$ cat config.mk
export PLATFORM = ihp-sg13g2
export DESIGN_NAME = weight_stream_ctrl_flat
export DESIGN_NICKNAME = d
export VERILOG_FILES = /design/src/rtl/weight_stream_pkg.sv /design/src/rtl/weight_stream_ctrl_if.sv /design/src/rtl/weight_stream_fifo.sv /design/src/rtl/weight_stream_ctrl.sv /design/src/flat_wrapper.sv
export SDC_FILE = /design/constraint.sdc
export NUM_CORES = 1
export LEC_CHECK = 0
export ABC_AREA = 0
export BUFFER_PORTS_ARGS = -buffer_cell sg13g2_buf_2
export CORE_ASPECT_RATIO = 0.7
export CORE_UTILIZATION = 60
export CTS_BUF_LIST = sg13g2_buf_16
export DETAILED_ROUTE_END_ITERATION = 8
export GPL_ROUTABILITY_DRIVEN = 0
export MAX_ROUTING_LAYER = Metal4
export PLACE_DENSITY = 0.91
export SYNTH_ARGS = -nofsm -noshare
export SYNTH_HDL_FRONTEND = slang
export SYNTH_SLANG_ARGS = --single-unit
$ cat constraint.sdc
create_clock -name clk -period 2.55 [get_ports clk]
set_clock_uncertainty 0.15 [all_clocks]
set_input_delay 0.255 -clock clk [delete_from_list [all_inputs] [get_ports clk]]
set_output_delay 0.255 -clock clk [all_outputs]
set_load 0.03 [all_outputs]
$ cat src/rtl/weight_stream_pkg.sv
// weight_stream_pkg: shared FSM state type and parameter defaults for the weight streamer
package weight_stream_pkg;
  localparam int DATA_WIDTH_DEF   = 512;
  localparam int DEPTH_DEF        = 576;
  localparam int READ_LATENCY_DEF = 2;
  localparam int FIFO_DEPTH_DEF   = 4;
  localparam int PASS_WIDTH_DEF   = 8;
  typedef enum logic [1:0] {IDLE, STREAM, DRAIN, DONE} state_t;
endpackage

$ cat src/rtl/weight_stream_ctrl_if.sv
// weight_stream_ctrl_if: valid/ready output beat stream of the weight streamer
interface weight_stream_ctrl_if
  import weight_stream_pkg::*;
#(
  parameter int DATA_WIDTH = DATA_WIDTH_DEF
);
  logic [DATA_WIDTH-1:0] data_out;
  logic                  data_out_valid;
  logic                  data_out_ready;
  modport master (output data_out, data_out_valid, input data_out_ready);
  modport slave (input data_out, data_out_valid, output data_out_ready);
endinterface

$ cat src/rtl/weight_stream_fifo.sv
// weight_stream_fifo: synchronous FIFO with head-word output and occupancy count, no write-to-read bypass
module weight_stream_fifo #(
  parameter  int WIDTH = 512,
  parameter  int DEPTH = 4,
  localparam int AW    = DEPTH > 1 ? $clog2(DEPTH) : 1,
  localparam int CW    = $clog2(DEPTH + 1)
) (
  input  logic             clk,
  input  logic             rst,
  input  logic             wr_en,
  input  logic [WIDTH-1:0] wr_data,
  input  logic             rd_en,
  output logic [WIDTH-1:0] rd_data,
  output logic [CW-1:0]    count
);
  logic [WIDTH-1:0] mem [DEPTH];
  logic [AW-1:0]    wr_ptr, rd_ptr;
  logic             wr, rd;
  assign rd      = rd_en && count != '0;
  assign wr      = wr_en && (count != CW'(DEPTH) || rd);
  assign rd_data = mem[rd_ptr];
  always_ff @(posedge clk) begin
    if (rst) begin
      wr_ptr <= '0;
      rd_ptr <= '0;
      count  <= '0;
    end else begin
      if (wr) wr_ptr <= wr_ptr == AW'(DEPTH - 1) ? '0 : wr_ptr + AW'(1);
      if (rd) rd_ptr <= rd_ptr == AW'(DEPTH - 1) ? '0 : rd_ptr + AW'(1);
      count <= count + CW'(wr) - CW'(rd);
    end
  end
  always_ff @(posedge clk) if (wr) mem[wr_ptr] <= wr_data;
endmodule

$ cat src/rtl/weight_stream_ctrl.sv
// weight_stream_ctrl: sweeps a pipelined ROM num_passes times and streams words out in address order
module weight_stream_ctrl
  import weight_stream_pkg::*;
#(
  parameter int DATA_WIDTH   = DATA_WIDTH_DEF,
  parameter int DEPTH        = DEPTH_DEF,
  parameter int ADDR_WIDTH   = $clog2(DEPTH) + 1,
  parameter int READ_LATENCY = READ_LATENCY_DEF,
  parameter int FIFO_DEPTH   = FIFO_DEPTH_DEF,
  parameter int PASS_WIDTH   = PASS_WIDTH_DEF
) (
  input  logic                  clk,
  input  logic                  rst,
  input  logic                  start,
  input  logic [PASS_WIDTH-1:0] num_passes,
  output logic                  busy,
  output logic                  done,
  output logic [ADDR_WIDTH-1:0] rom_addr,
  output logic                  rom_ce,
  input  logic [DATA_WIDTH-1:0] rom_q,
  weight_stream_ctrl_if.master  dout
);
  localparam int CW = $clog2(FIFO_DEPTH + 1);
  state_t                  state;
  logic [PASS_WIDTH-1:0]   passes_left;
  logic [READ_LATENCY-1:0] tags;
  logic [CW-1:0]           fifo_count;
  logic                    credit, issue, last_addr;
  // every in-flight read already owns a FIFO slot, so the FIFO can never overflow
  assign credit    = int'(fifo_count) + $countones(tags) < FIFO_DEPTH;
  assign issue     = state == STREAM && credit;
  assign last_addr = rom_addr == ADDR_WIDTH'(DEPTH - 1);
  always_ff @(posedge clk) begin
    if (rst) begin
      state       <= IDLE;
      rom_addr    <= '0;
      passes_left <= '0;
      tags        <= '0;
      busy        <= 1'b0;
      done        <= 1'b0;
      rom_ce      <= 1'b0;
    end else begin
      tags <= READ_LATENCY'({tags, issue});
      case (state)
        IDLE: if (start) begin
          state       <= num_passes == '0 ? DONE : STREAM;
          passes_left <= num_passes;
          rom_addr    <= '0;
          busy        <= 1'b1;
          rom_ce      <= num_passes != '0;
          done        <= num_passes == '0;
        end
        STREAM: if (issue) begin
          rom_addr <= last_addr ? '0 : rom_addr + ADDR_WIDTH'(1);
          if (last_addr) passes_left <= passes_left - PASS_WIDTH'(1);
          if (last_addr && passes_left == PASS_WIDTH'(1)) state <= DRAIN;
        end
        DRAIN: if (tags == '0 && fifo_count == '0) begin
          state  <= DONE;
          done   <= 1'b1;
          rom_ce <= 1'b0;
        end
        DONE: begin
          state <= IDLE;
          done  <= 1'b0;
          busy  <= 1'b0;
        end
      endcase
    end
  end
  assign dout.data_out_valid = fifo_count != '0;
  weight_stream_fifo #(.WIDTH(DATA_WIDTH), .DEPTH(FIFO_DEPTH)) u_fifo (
    .clk     (clk),
    .rst     (rst),
    .wr_en   (tags[READ_LATENCY-1]),
    .wr_data (rom_q),
    .rd_en   (dout.data_out_ready),
    .rd_data (dout.data_out),
    .count   (fifo_count)
  );
endmodule

$ cat src/flat_wrapper.sv
// flat-port wrapper written by rule: the top's interface ports become plain ports
module weight_stream_ctrl_flat import weight_stream_pkg::*;
#(
  parameter int DATA_WIDTH   = DATA_WIDTH_DEF,
  parameter int DEPTH        = DEPTH_DEF,
  parameter int ADDR_WIDTH   = $clog2(DEPTH) + 1,
  parameter int READ_LATENCY = READ_LATENCY_DEF,
  parameter int FIFO_DEPTH   = FIFO_DEPTH_DEF,
  parameter int PASS_WIDTH   = PASS_WIDTH_DEF
)
  (clk, rst, start, num_passes, busy, done, rom_addr, rom_ce, rom_q, dout_data_out, dout_data_out_valid, dout_data_out_ready);
  weight_stream_ctrl_if #(.DATA_WIDTH(DATA_WIDTH)) dout_i ();
  input  logic clk;
  input  logic rst;
  input  logic start;
  input  logic [PASS_WIDTH-1:0] num_passes;
  output logic busy;
  output logic done;
  output logic [ADDR_WIDTH-1:0] rom_addr;
  output logic rom_ce;
  input  logic [DATA_WIDTH-1:0] rom_q;
  output wire logic [$bits(dout_i.data_out)-1:0] dout_data_out;
  output wire logic [$bits(dout_i.data_out_valid)-1:0] dout_data_out_valid;
  input wire logic [$bits(dout_i.data_out_ready)-1:0] dout_data_out_ready;
  assign dout_data_out = dout_i.data_out;
  assign dout_data_out_valid = dout_i.data_out_valid;
  assign dout_i.data_out_ready = dout_data_out_ready;
  weight_stream_ctrl #(.DATA_WIDTH(DATA_WIDTH), .DEPTH(DEPTH), .ADDR_WIDTH(ADDR_WIDTH), .READ_LATENCY(READ_LATENCY), .FIFO_DEPTH(FIFO_DEPTH), .PASS_WIDTH(PASS_WIDTH)) u_core (.clk(clk), .rst(rst), .start(start), .num_passes(num_passes), .busy(busy), .done(done), .rom_addr(rom_addr), .rom_ce(rom_ce), .rom_q(rom_q), .dout(dout_i));
endmodule
Yosys cells after proc, flatten, opt, wreduce, memory -nomap -nowiden
Memory sizes are Yosys's and may differ from the RTL's. A register that Yosys moved wholly into a read port is not among the register bits.
Index checks and enable logic that the tools add are counted.
W data, S select, Z words.
- add/subtract/negate cells: 8
- order comparisons: 1
- equal/unequal tests: 13
- mux-type cells: 28
- reductions and logical operators: 22
- operators by type and width (kind ; count):
    $mux W11 ; 3
    $add A4 B32 Y32 ; 1
    $lt A32 B4 Y1 const B ; 1
    $mux W8 ; 3
    $pmux W11 S2 ; 1
    $mux W2 ; 9
    $pmux W8 S2 ; 1
    $add A11 B1 Y11 const B ; 1
    $eq A11 B10 Y1 const B ; 1
    $reduce_and A3 Y1 ; 3
    $eq A2 B2 Y1 const B ; 4
    $eq A8 B1 Y1 const B ; 1
    $logic_not A8 Y1 ; 1
    $pmux W2 S4 ; 1
    $reduce_and A4 Y1 ; 2
    $reduce_bool A8 Y1 ; 1
    $sub A8 B1 Y8 const B ; 1
    $mux W1 ; 7
    $ne A2 B1 Y1 const B ; 3
    $reduce_bool A2 Y1 ; 3
    $reduce_bool A3 Y1 ; 2
    $logic_and A1 B1 Y1 ; 5
    $add A2 B1 Y2 const B ; 2
    $logic_not A2 Y1 ; 2
    other kinds (11) ; 13
- flip-flop bits (word level): 33
- RAM bits: 2048
- input bits: 524
- output and inout port bits: 527
- logic and storage cells: 83
- memories: 1
- memories (memory ; depth ; bits a word ; rd ports ; clocked after memory_dff ; write ports ; line ; RTL):
    u_core.u_fifo.mem ; 4 ; 512 ; 1 ; 1 ; 1 ; weight_stream_fifo.sv:16 ; logic [WIDTH-1:0] mem [DEPTH];

Longest topological paths before layout
Gate-level depths: netlist of run 1.
- depth in word-level cells: 6
- depth in mapped cells: 10
- mapped depth without buffers: 5

Modules after synthesis
Synthesis of run 1 repeated with hierarchy kept, for this count alone.
- cells, all modules: 5227
- area, all modules: 169965.6 um2
- by module, submodules not included (module ; times used ; cells each ; area each (um2) ; seq. area each (um2)):
    weight_stream_fifo ; 1 ; 5029 ; 167028.2 ; 100770.0
    weight_stream_ctrl ; 1 ; 198 ; 2937.4 ; 1273.7

Worst setup path before layout of run 1
OpenSTA, ideal clock, no wires.
- path type: register -> register
- from: reg u_core.rom_addr[1]
- to: reg u_core.passes_left[4]
- data arrival time: 1.196 ns
- data required time: 2.262 ns
- slack: 1.066 ns
- stages on the path, launching flop included: 9
- path buffers: 3
- cells stage by stage: dfrbpq_1 buf_8 nand4_1 buf_4 nor4_2 nand3_1 buf_4 a21o_1 a221oi_1
- cells in the longest elaborated chain, start to end: 3
- ends and longest elaborated chain (element ; line ; RTL):
    from (decl) ; weight_stream_ctrl.sv:18 ; output logic [ADDR_WIDTH-1:0] rom_addr,
    from (signal assigned) ; weight_stream_ctrl.sv:54 ; rom_addr <= last_addr ? '0 : rom_addr + ADDR_WIDTH'(1);
    $eq A11 B10 Y1 ; weight_stream_ctrl.sv:32 ; assign last_addr = rom_addr == ADDR_WIDTH'(DEPTH - 1);
    $ne A2 B1 Y1 (no source line) ; n/a ;
    $reduce_and A4 Y1 (no source line) ; n/a ;
    to (signal assigned) ; weight_stream_ctrl.sv:47 ; passes_left <= num_passes;
    to (signal assigned) ; weight_stream_ctrl.sv:55 ; if (last_addr) passes_left <= passes_left - PASS_WIDTH'(1);
    to (decl) ; weight_stream_ctrl.sv:25 ; logic [PASS_WIDTH-1:0] passes_left;
No other way between the ends.
A chain may end at the register's enable or synchronous reset.

==> key figures, run 1 <==
Floorplanning
  • Core ar.: 0.277 mm²
  • Die area: 0.319 mm²
  • Top Ports: approximately 1100
  • Die Height: approximately 480 µm
  • Die Wd: 668 µm
  • Std-Cell Rows: 116
  • Initial Utilization: around three fifths
  • Num tapcells: 0

Finish
  • Share of layout cells above drive strength 1: 17.3%
  • Util after Layout: roughly 78%
  • Nets@finish: 10016
  • Area growth from synthesis to layout: 28.7%
  • Final non-filler cell total: 9510
  • Post-route design area: around 0.22 mm²

Critical path
  • Critical Path RT: 2.14 ns
  • CP arrival: 1.96 ns
  • CP Class: reg -> out
  • Cells on worst reg2reg path: 6
  • Crit start category: register
  • Worst-path maximum fanout: 8
  • Crit. End Element: primary output

Power and ir drop
  • Sequential power share: roughly 54%
  • VDD IR max: 9.03 mV
  • Switching share of power: 20.8%
  • Combinational power share: 12.1%
  • Share of total power in the clock network: 33.9%
  • Int Pwr: 74.3 mW
  • Sw power: slightly below 20 mW
  • Power Dens Cells: between 400 and 500 mW/mm²
  • Pleak: approximately 6000 nW

Routing
  • Initial DRC count: 7059
  • Routed Antenna Nets: 0
  • Wirelength, routed: roughly 490000 µm
  • Remaining DRCs: 0
  • DRT Pass-1 Iters: 7
  • DR WL/cell: 51.4 µm
  • Vias: 68359
  • Vias per cell: 7.19

STA
  • Rel. slew slack: 80.9%
  • Final Setup Violations: 0
  • Fin crit period: between 2 and 2.5 ns
  • Max-fanout violation count: 1
  • Worst setup margin: around 0.18 ns
  • Final setup TNS: 0 ns
  • Fin. Hold Viols: 0
  • F_max: about 420 MHz
  • Crit share post-route: 92.8%
  • Number of slew-limit violations in the final report: 0
  • RSZ-0062 raised after global routing: no
  • Least-Margin Pin Slew: 0.479 ns

Clocking
  • CTS buffer count: 342
  • Worst-path clk slew: 0.02 ns
  • Clock buffer depth: 4
  • CTS tree: done
  • TritonCTS sink count: about 2100
  • CTS root buf: buf_16
  • H-tree levels: 6
  • Skew-Pair Late Insertion Delay: 0.45 ns
  • Postcts setup bufs: 0

Run
  • Max-cap violations: 0

GRT
  • Total track usage: 24.6%
  • Number of global-route vias before repair: 67488
  • Antenna violations before repair: 3
  • First-pass GRT wire length: between 600000 and 700000 µm
  • Largest net degree at the start of global routing: 17
  • Aggregate global routing overflow: 0

Place
  • Placed instance area: 0.192 mm²
  • Placed Cells: 8616
  • HPWL Detailed: roughly 280000 µm
  • IO Port Bufs: 1050
  • Dpl ws: 0.319 ns

Outcome
  • Failing checks: max-fanout violations
  • Status: complete, but fails checks

Yosys
  • Register bit total from synthesis: 2083
  • Mean Syn Cell Area: 32.1 µm²
  • Syn. warnings: 1
  • Top_reg_cell synth: dfrbpq_1
  • Sequential-to-total area share from yosys stat: 60.6%
  • Cells after Synth: 5248
  • Cell variety after synth: 34
  • Synth Cell Area: 0.168 mm²

Min path
  • Hold depth: 1
  • Hold Path Class: reg -> reg
registers in the layout, indices dropped and copies added, names as in the netlist, named ones only:
register and count:
u_core.u_fifo.mem 2048, u_core.rom_addr 11, u_core.passes_left 8, u_core.u_fifo.count 3, u_core.state 2, u_core.tags 2, u_core.u_fifo.rd_ptr 2, u_core.u_fifo.wr_ptr 2
u_core.busy 1, u_core.done 1, u_core.rom_ce 1
cells by family after synthesis:
family	count (synthesis)	share of synthesized area [%]
other	1	0.00431
AOI/OAI and AO/OA	71	0.424
xor gates and xnor gates	5	0.0431
and+or+nand+nor	116	0.649
muxes	2562	33.7
DFF	2083	60.6
buffers and inverters	410	4.57
Yosys cell counts (2+ instances only):
cell type	number	area, µm²
buf_4	30	435
buf_1	86	624
a221oi_1	6	87.1
nand2b_1	9	81.6
buf_2	94	853
dfrbpq_1	2083	102000
buf_16	57	2590
inv_1	10	54.4
mux4_1	512	19500
nor2_1	19	138
and3_1	2	25.4
buf_8	133	3140
mux2_1	2050	37200
nand3_1	12	109
a21oi_1	25	227
or2_1	5	45.4
nor3_1	3	27.2
nand3b_1	4	50.8
a21o_1	7	88.9
nor2b_1	10	90.7
nand4_1	4	43.5
nand2_1	21	152
nor4_2	2	43.5
a22oi_1	3	32.5
o21ai_1	29	263
or3_1	10	127
or4_1	2	29.0
xor2_1	4	58.1
nor4_1	4	43.5
and2_1	8	72.6
what timing repair did:
| item | CTS | global route |
|---|---|---|
| hold buffers | 532 | 0 |
| resized for setup | 4 | 6 |
| setup endpoints to repair | 68 | 18 |
| endpoints found under the hold margin | 2071 | 0 |
per-stage QoR:
stage                     total power [mW]  hold WS, ns
after floorplan                       56.2        0.148
after global placement                59.9        0.141
after global routing                  95.2       0.0782
after CTS                             91.4       0.0779
after detailed placement              60.2        0.158
final                                 93.8        0.164
layer usage:
layer / GRT usage, % / wire, µm / up-vias / part of all wire, %
Metal5: - / 0 / - / 0
Metal4: 2.58 / 53800 / 0 / 11
Metal3: 24.8 / 185000 / 4935 / 38
Metal2: 46.5 / 250000 / 35043 / 51
Metal1: - / - / 28381 / -
worst max-delay path: stages, from the launching register on:
cell	delay, ns
dfrbpq_1	0.21
buf_8	0.12
buf_1	0.17
buf_2	0.24
buf_1	0.31
mux4_1	0.29
buf_2	0.16
power groups by stage:
| stage | Sequential (mW) | Combinational, mW | Clock (mW) |
|---|---|---|---|
| 2_1_floorplan | 49.8 | 6.37 | 0 |
| 3_3_place_gp | 50.3 | 9.60 | 0 |
| 3_5_place_dp | 50.4 | 9.77 | 0 |
| 4_1_cts | 50.2 | 10.6 | 30.6 |
| 5_1_grt | 50.8 | 11.7 | 32.7 |
| 6_report | 50.6 | 11.3 | 31.8 |
area by class of cell:
cell class | count | area [µm²]
inverter | 10 | 54.4
clock buffer | 358 | 16200
antenna | 4 | 21.8
timing repair buffer | 2218 | 24500
multi-input combinational | 2754 | 58600
fill | 7955 | 60800
sequential | 2083 | 102000
tie | 2083 | 15100
final timing paths:
path / startpoint / to / slack [ns]
hold reg to reg: u_core.u_fifo.mem[1][167] / u_core.u_fifo.mem[1][167] / 0.16
hold / removal: u_core.u_fifo.mem[1][167] / u_core.u_fifo.mem[1][167] / 0.16
setup reg to reg: u_core.rom_addr[1] / u_core.passes_left[0] / 0.30
setup / recovery: register / dout_data_out[346] / 0.18
placed cells by master, fill, tap and decap left out, types with 8 or more instances in the layout:
cell           Yosys  routed
buf_16            57     359
and2_1             8       8
o21ai_1           29      29
nand2b_1           9       9
nand2_1           21      21
dfrbpq_1        2083    2082
tiehi              1    2083
nand3_1           12      12
buf_8            133      63
mux2_1          2050    2050
a21oi_1           25      25
buf_4             30      56
nor2_1            19      19
or3_1             10      10
buf_2             94    1164
mux4_1           512     512
dlygate4sd3_1      0     532
nor2b_1           10      10
buf_1             86     402
inv_1             10      10
Power figures use the tool's default switching activity.
==> run 2, diff against run 1 <==
==> constraint.sdc (replaced) <==
create_clock -name clk -period 2.55 [get_ports clk]
set_clock_uncertainty 0.15 [all_clocks]
set_input_delay 0.6375 -clock clk [delete_from_list [all_inputs] [get_ports clk]]
set_output_delay 0.6375 -clock clk [all_outputs]
set_load 0.03 [all_outputs]
==> key figures, run 2 (synthesized netlist as in run 1, its figures left out) <==
Floorplanning
  • Top Ports: 1051 (unchanged)
  • Die Height: 478 µm (unchanged)
  • Die area: 0.319 mm² (unchanged)
  • Core ar.: 0.277 mm² (unchanged)
  • Die Wd: 668 µm (unchanged)
  • Std-Cell Rows: 116 (unchanged)
  • Initial Utilization: 60.7% (unchanged)
  • Num tapcells: 0 (unchanged)

STA
  • Crit share post-route: 95.7% (+2.9 points)
  • RSZ-0062 raised after global routing: yes
  • Number of slew-limit violations in the final report: 0 (unchanged)
  • Least-Margin Pin Slew: 0.412 ns (-0.0671 ns)
  • F_max: 410 MHz (-3.0%)
  • Fin crit period: 2.44 ns (+0.0729 ns)
  • Max-fanout violation count: 1 (unchanged)
  • Rel. slew slack: 83.6% (+2.7 points)
  • Worst setup margin: 0.111 ns (-0.0729 ns)
  • Final Setup Violations: 0 (unchanged)
  • Fin. Hold Viols: 0 (unchanged)

Finish
  • Filler Cell Count: 8734 (+9.8%)
  • Most frequent cells in the layout: tiehi (2083), dfrbpq_1 (2081), mux2_1 (2050), buf_2 (1203), mux4_1 (512)
  • Share of layout cells above drive strength 1: 19.7% (+2.4 points)
  • Nets@finish: 9510 (-5.1%)
  • Most common cell after layout, fill and taps aside: tiehi
  • Post-route design area: 0.209 mm² (-3.4%)
  • Final non-filler cell total: 9003 (-5.3%)
  • Util after Layout: 75.4% (-2.7 points)
  • Max FFs per register: 2048 (unchanged)
  • Most flops, register: u_core.u_fifo.mem
  • Biggest registers after layout: u_core.u_fifo.mem (2048), u_core.rom_addr (11), u_core.passes_left (8)
  • Area growth from synthesis to layout: 24.3%

Critical path
  • Reg2reg setup slack: 0.56 ns (+0.26 ns)
  • Critical Path RT: 1.76 ns (-0.38 ns)
  • RR Startpoint: u_core.u_fifo.count[2]
  • Worst-path maximum fanout: 7 (-1)
  • Crit. End Element: primary output
  • Reg2reg end: u_core.u_fifo.mem[0][95]
  • Delay-heaviest family, CP: buffers and inverters
  • Buffers & Inverters on Critical Path: 4 (-1)
  • Cells on worst reg2reg path: 9 (+3)
  • CP most frequent cell: buf_2
  • CP max stage cell: buf_1
  • CP Class: reg -> out
  • Worst path cell trace: buf_4 > buf_2 > buf_1 > mux4_1 > buf_2
  • CP arrival: 1.65 ns (-0.31 ns)
  • Slowest stage delay, CP: 0.24 ns (-0.07 ns)
  • Crit start category: register

Place
  • Placed instance area: 0.192 mm² (+0.21%)
  • HPWL Detailed: 274000 µm (-0.62%)
  • Dpl ws: 0.0445 ns (-0.275 ns)
  • Placed Cells: 8639 (+0.27%)
  • IO Port Bufs: 1050 (unchanged)

GRT
  • Antenna violations before repair: 5 (+2)
  • Total track usage: 20.5% (-4.1 points)
  • Number of global-route vias before repair: 62611 (-7.2%)
  • Largest net degree at the start of global routing: 17 (unchanged)
  • Aggregate global routing overflow: 0 (unchanged)
  • First-pass GRT wire length: 553000 µm (-15%)

Power and ir drop
  • Int Pwr: 73.9 mW (-0.51%)
  • Pleak: 6270 nW (+4.3%)
  • VDD IR max: 10.6 mV (+17%)
  • Power Dens Cells: 438 mW/mm² (+1.1%)
  • Combinational power share: 11.3% (-0.8 points)
  • Sw power: 17.6 mW (-9.5%)
  • Total Power: 91.6 mW (-2.4%)
  • Switching share of power: 19.3% (-1.5 points)
  • Share of total power in the clock network: 33.8% (about the same)
  • Sequential power share: 55.0% (+1.0 points)

Clocking
  • Worst-path clk slew: 0.02 ns (about the same)
  • Clock buffer depth: 4 (unchanged)
  • CTS tree: done
  • Skew-Pair Late Insertion Delay: 0.45 ns (about the same)
  • H-tree levels: 6 (unchanged)
  • TritonCTS sink count: 2083 (unchanged)
  • CTS buffer count: 342 (unchanged)
  • CTS root buf: buf_16
  • Cts hold-fix bufs: 0 (-100%)

Outcome
  • Failing checks: max-fanout violations
  • Status: complete, but fails checks

Routing
  • Vias: 59583 (-13%)
  • DR WL/cell: 44.9 µm (-13%)
  • Wirelength, routed: 404000 µm (-17%)
  • Vias per cell: 6.62 (-7.9%)
  • Initial DRC count: 4067 (-42%)
  • Routed Antenna Nets: 0 (unchanged)
  • Remaining DRCs: 0 (unchanged)
  • DRT Pass-1 Iters: 5 (-2)

Min path
  • Worst hold endpoint: u_core.tags[1]
  • Hold Crit Start: u_core.tags[0]
  • Hold depth: 1 (unchanged)
  • Hold Path Class: reg -> reg

Run
  • Max-cap violations: 0 (unchanged)
## run 2: cell types whose count changed in the layout (fill, tap and decap cells not counted), sizes merged
cell	previous run	this run
buf	2044	2070
dlygate4sd3	532	0
antennanp	4	3
## run 2: worst max-delay path by stage
stage,cells after the start,startpoint,slack (ns),endpoint
3_5_place_dp,11,dout_data_out_ready,0.04,u_core.u_fifo.mem[2][214]
2_1_floorplan,10,dout_data_out_ready,0.69,u_core.u_fifo.mem[0][197]
5_1_grt,5,register,-0.11,dout_data_out[77]
6_report,5,register,0.11,dout_data_out[77]
4_1_cts,7,register,0.001,dout_data_out[66]
3_3_place_gp,5,register,0.08,dout_data_out[195]
## run 2: power groups by stage
stage | clock [mW] | sequential (mW) | combinational, mW
finish | 30.9 | 50.3 | 10.3
global route | 32.0 | 50.5 | 10.8
CTS | 30.6 | 50.2 | 10.0
detailed placement | 0 | 50.4 | 9.74
global placement | 0 | 50.2 | 9.58
floorplan | 0 | 49.8 | 6.37
## run 2: layout make-up
| type | count | area, µm² | area share, % |
|---|---|---|---|
| Sequential cell | 2083 | 102000 | 48.8 |
| Inverter | 10 | 54.4 | 0.0260 |
| Tie cell | 2083 | 15100 | 7.23 |
| Antenna cell | 3 | 16.3 | 0.00781 |
| Clock buffer | 358 | 16200 | 7.76 |
| Timing Repair Buffer | 1712 | 17100 | 8.20 |
| Multi-Input combinational cell | 2754 | 58600 | 28.0 |
## run 2: repair_timing
| item | in CTS | in global routing |
|---|---|---|
| pin swaps | 0 | 0 |
| setup buffers | 2 | 1 |
| setup endpoints to repair | 511 | 134 |
| gates resized for setup | 118 | 62 |
## run 2: routing by layer
metal / GRT usage (%) / wire length (µm)
Metal5: - / 0
Metal4: 1.29 / 23300
Metal3: 23.0 / 168000
Metal2: 36.6 / 213000
## run 2: stage by stage
| stage | TNS [ns] | hold slack, ns |
|---|---|---|
| after floorplan | 0 | 0.148 |
| after global placement | 0 | 0.137 |
| after detailed placement | 0 | 0.149 |
| after CTS | 0 | 0.0635 |
| after global routing | -0.767 | 0.0761 |
| final | 0 | 0.155 |
==> run 3, diff against run 2 <==
--- a/config.mk
+++ b/config.mk
@@ -7,7 +7,6 @@
 export LEC_CHECK = 0
 export ABC_AREA = 0
 export BUFFER_PORTS_ARGS = -buffer_cell sg13g2_buf_2
-export CORE_ASPECT_RATIO = 0.7
 export CORE_UTILIZATION = 60
 export CTS_BUF_LIST = sg13g2_buf_16
 export DETAILED_ROUTE_END_ITERATION = 8
==> key figures, run 3 (synthesized netlist as in run 1, its figures left out) <==
Clocking
  • Skew-Pair Late Insertion Delay: 0.45 ns (about the same)
  • Clock buffer depth: 4 (unchanged)
  • TritonCTS sink count: 2083 (unchanged)
  • Cts hold-fix bufs: 0 (unchanged)
  • H-tree levels: 6 (unchanged)
  • CTS buffer count: 342 (unchanged)
  • CTS tree: done
  • CTS root buf: buf_16
  • Worst-path clk slew: 0.02 ns (about the same)

Floorplanning
  • Die area: 0.319 mm² (-0.19%)
  • Std-Cell Rows: 139 (+20%)
  • Die Height: 565 µm (+18%)
  • Core ar.: 0.278 mm² (+0.19%)
  • Die Wd: 565 µm (-15%)
  • Num tapcells: 0 (unchanged)
  • Top Ports: 1051 (unchanged)
  • Initial Utilization: 60.6% (-0.11 points)

Finish
  • Most common cell after layout, fill and taps aside: tiehi
  • Biggest registers after layout: u_core.u_fifo.mem (2048), u_core.rom_addr (11), u_core.passes_left (8)
  • Most frequent cells in the layout: tiehi (2083), dfrbpq_1 (2082), mux2_1 (2050), buf_2 (1190), mux4_1 (512)
  • Final non-filler cell total: 8990 (-0.14%)
  • Max FFs per register: 2048 (unchanged)
  • Util after Layout: 75.2% (-0.18 points)
  • Area growth from synthesis to layout: 24.2% (about the same)
  • Nets@finish: 9494 (-0.17%)
  • Share of layout cells above drive strength 1: 19.5% (-0.15 points)
  • Most flops, register: u_core.u_fifo.mem

STA
  • Fin. Hold Viols: 0 (unchanged)
  • Number of slew-limit violations in the final report: 0 (unchanged)
  • Rel. slew slack: 83.9% (+0.34 points)
  • Fin crit period: 2.42 ns (-0.0157 ns)
  • F_max: 413 MHz (+0.65%)
  • Worst setup margin: 0.126 ns (+0.0157 ns)
  • WHS: 0.164 ns (+0.00850 ns)
  • Final Setup Violations: 0 (unchanged)
  • Max-fanout violation count: 2 (+1)
  • Least-Margin Pin Slew: 0.403 ns (-0.00851 ns)
  • Crit share post-route: 95.0% (-0.62 points)

Critical path
  • Worst-path maximum fanout: 8 (+1)
  • Cells on worst reg2reg path: 11 (+2)
  • Crit start category: register
  • Reg2reg setup slack: 0.23 ns (-0.33 ns)
  • Reg2reg end: u_core.u_fifo.mem[0][298]
  • CP arrival: 1.64 ns (about the same)
  • CP Class: reg -> out
  • Crit. End Element: primary output
  • RR Startpoint: u_core.u_fifo.count[2]
  • Critical Path RT: 1.76 ns (about the same)

Power and ir drop
  • Power Dens Cells: 438 mW/mm² (about the same)
  • Pleak: 6270 nW (about the same)
  • Total Power: 91.6 mW (about the same)
  • VDD IR max: 9.12 mV (-14%)

Min path
  • Hold Path Class: reg -> reg
  • Hold depth: 1 (unchanged)
  • Hold Crit Start: u_core.u_fifo.mem[3][222]
  • Worst hold endpoint: u_core.u_fifo.mem[3][222]

Place
  • HPWL Detailed: 271000 µm (-0.98%)
  • IO Port Bufs: 1050 (unchanged)
  • Dpl ws: -0.267 ns (-0.311 ns)
  • Placed Cells: 8625 (-0.16%)

Routing
  • Wirelength, routed: 406000 µm (+0.59%)
  • DR WL/cell: 45.2 µm (+0.74%)
  • DRT Pass-1 Iters: 5 (unchanged)
  • Routed Antenna Nets: 0 (unchanged)
  • Initial DRC count: 4356 (+7.1%)
  • Vias per cell: 6.67 (+0.86%)
  • Remaining DRCs: 0 (unchanged)
  • Vias: 60008 (+0.71%)

GRT
  • Total track usage: 21.5% (+1.0 points)
  • Antenna violations before repair: 5 (unchanged)
  • First-pass GRT wire length: 575000 µm (+3.9%)
  • Largest net degree at the start of global routing: 17 (unchanged)
  • Aggregate global routing overflow: 0 (unchanged)
  • Number of global-route vias before repair: 62795 (+0.29%)

Run
  • Max-cap violations: 0 (unchanged)

Outcome
  • Failing checks: max-fanout violations
  • Status: complete, but fails checks
run 3: final cells by class:
type	count	area (µm²)
flip-flops and latches	2083	102000
fillers	8941	68800
multi-input cells	2754	58600
repair buffers	1696	17000
clock buffers	358	16200
tie cells	2083	15100
inverters	10	54.4
diodes	6	32.7
run 3: how the worst max path moves through the flow:
stage / start / endpoint / slack [ns]
2_1_floorplan: dout_data_out_ready / u_core.u_fifo.mem[0][197] / 0.69
3_3_place_gp: dout_data_out_ready / u_core.u_fifo.mem[1][263] / 0.12
3_5_place_dp: dout_data_out_ready / u_core.u_fifo.mem[0][323] / -0.27
4_1_cts: register / dout_data_out[439] / -0.01
5_1_grt: register / dout_data_out[136] / -0.04
6_report: register / dout_data_out[136] / 0.13
run 3: what timing repair did:
item,in CTS,in global routing
pin swaps,0,0
setup buffers,0,1
gates resized for setup,141,68
setup endpoints to repair,382,211
run 3: stage by stage:
stage / instance area (µm²) / TNS, ns
final: 209000 / 0
after floorplan: 183000 / 0
after global placement: 192000 / 0
after detailed placement: 192000 / -2.85
after CTS: 209000 / -0.0599
after global routing: 209000 / -0.125
run 3: layer usage:
metal / vias up / GRT usage, % / wire [µm]
Metal1: 27358 / - / -
Metal2: 30263 / 39.9 / 218000
Metal3: 2387 / 23.3 / 167000
Metal4: 0 / 1.06 / 21400
Metal5: - / - / 0
run 3: report_power, final:
group / internal, mW / switching, mW
logic: 4.68 / 5.64
registers: 48.8 / 1.56
clock network: 20.4 / 10.5
total: 73.9 / 17.7
run 3: critical path, cell delays in order (launching register included):
cell      delay, ns
dfrbpq_2       0.21
buf_16         0.10
buf_8          0.10
buf_4          0.16
buf_8          0.14
mux4_1         0.32
buf_2          0.15
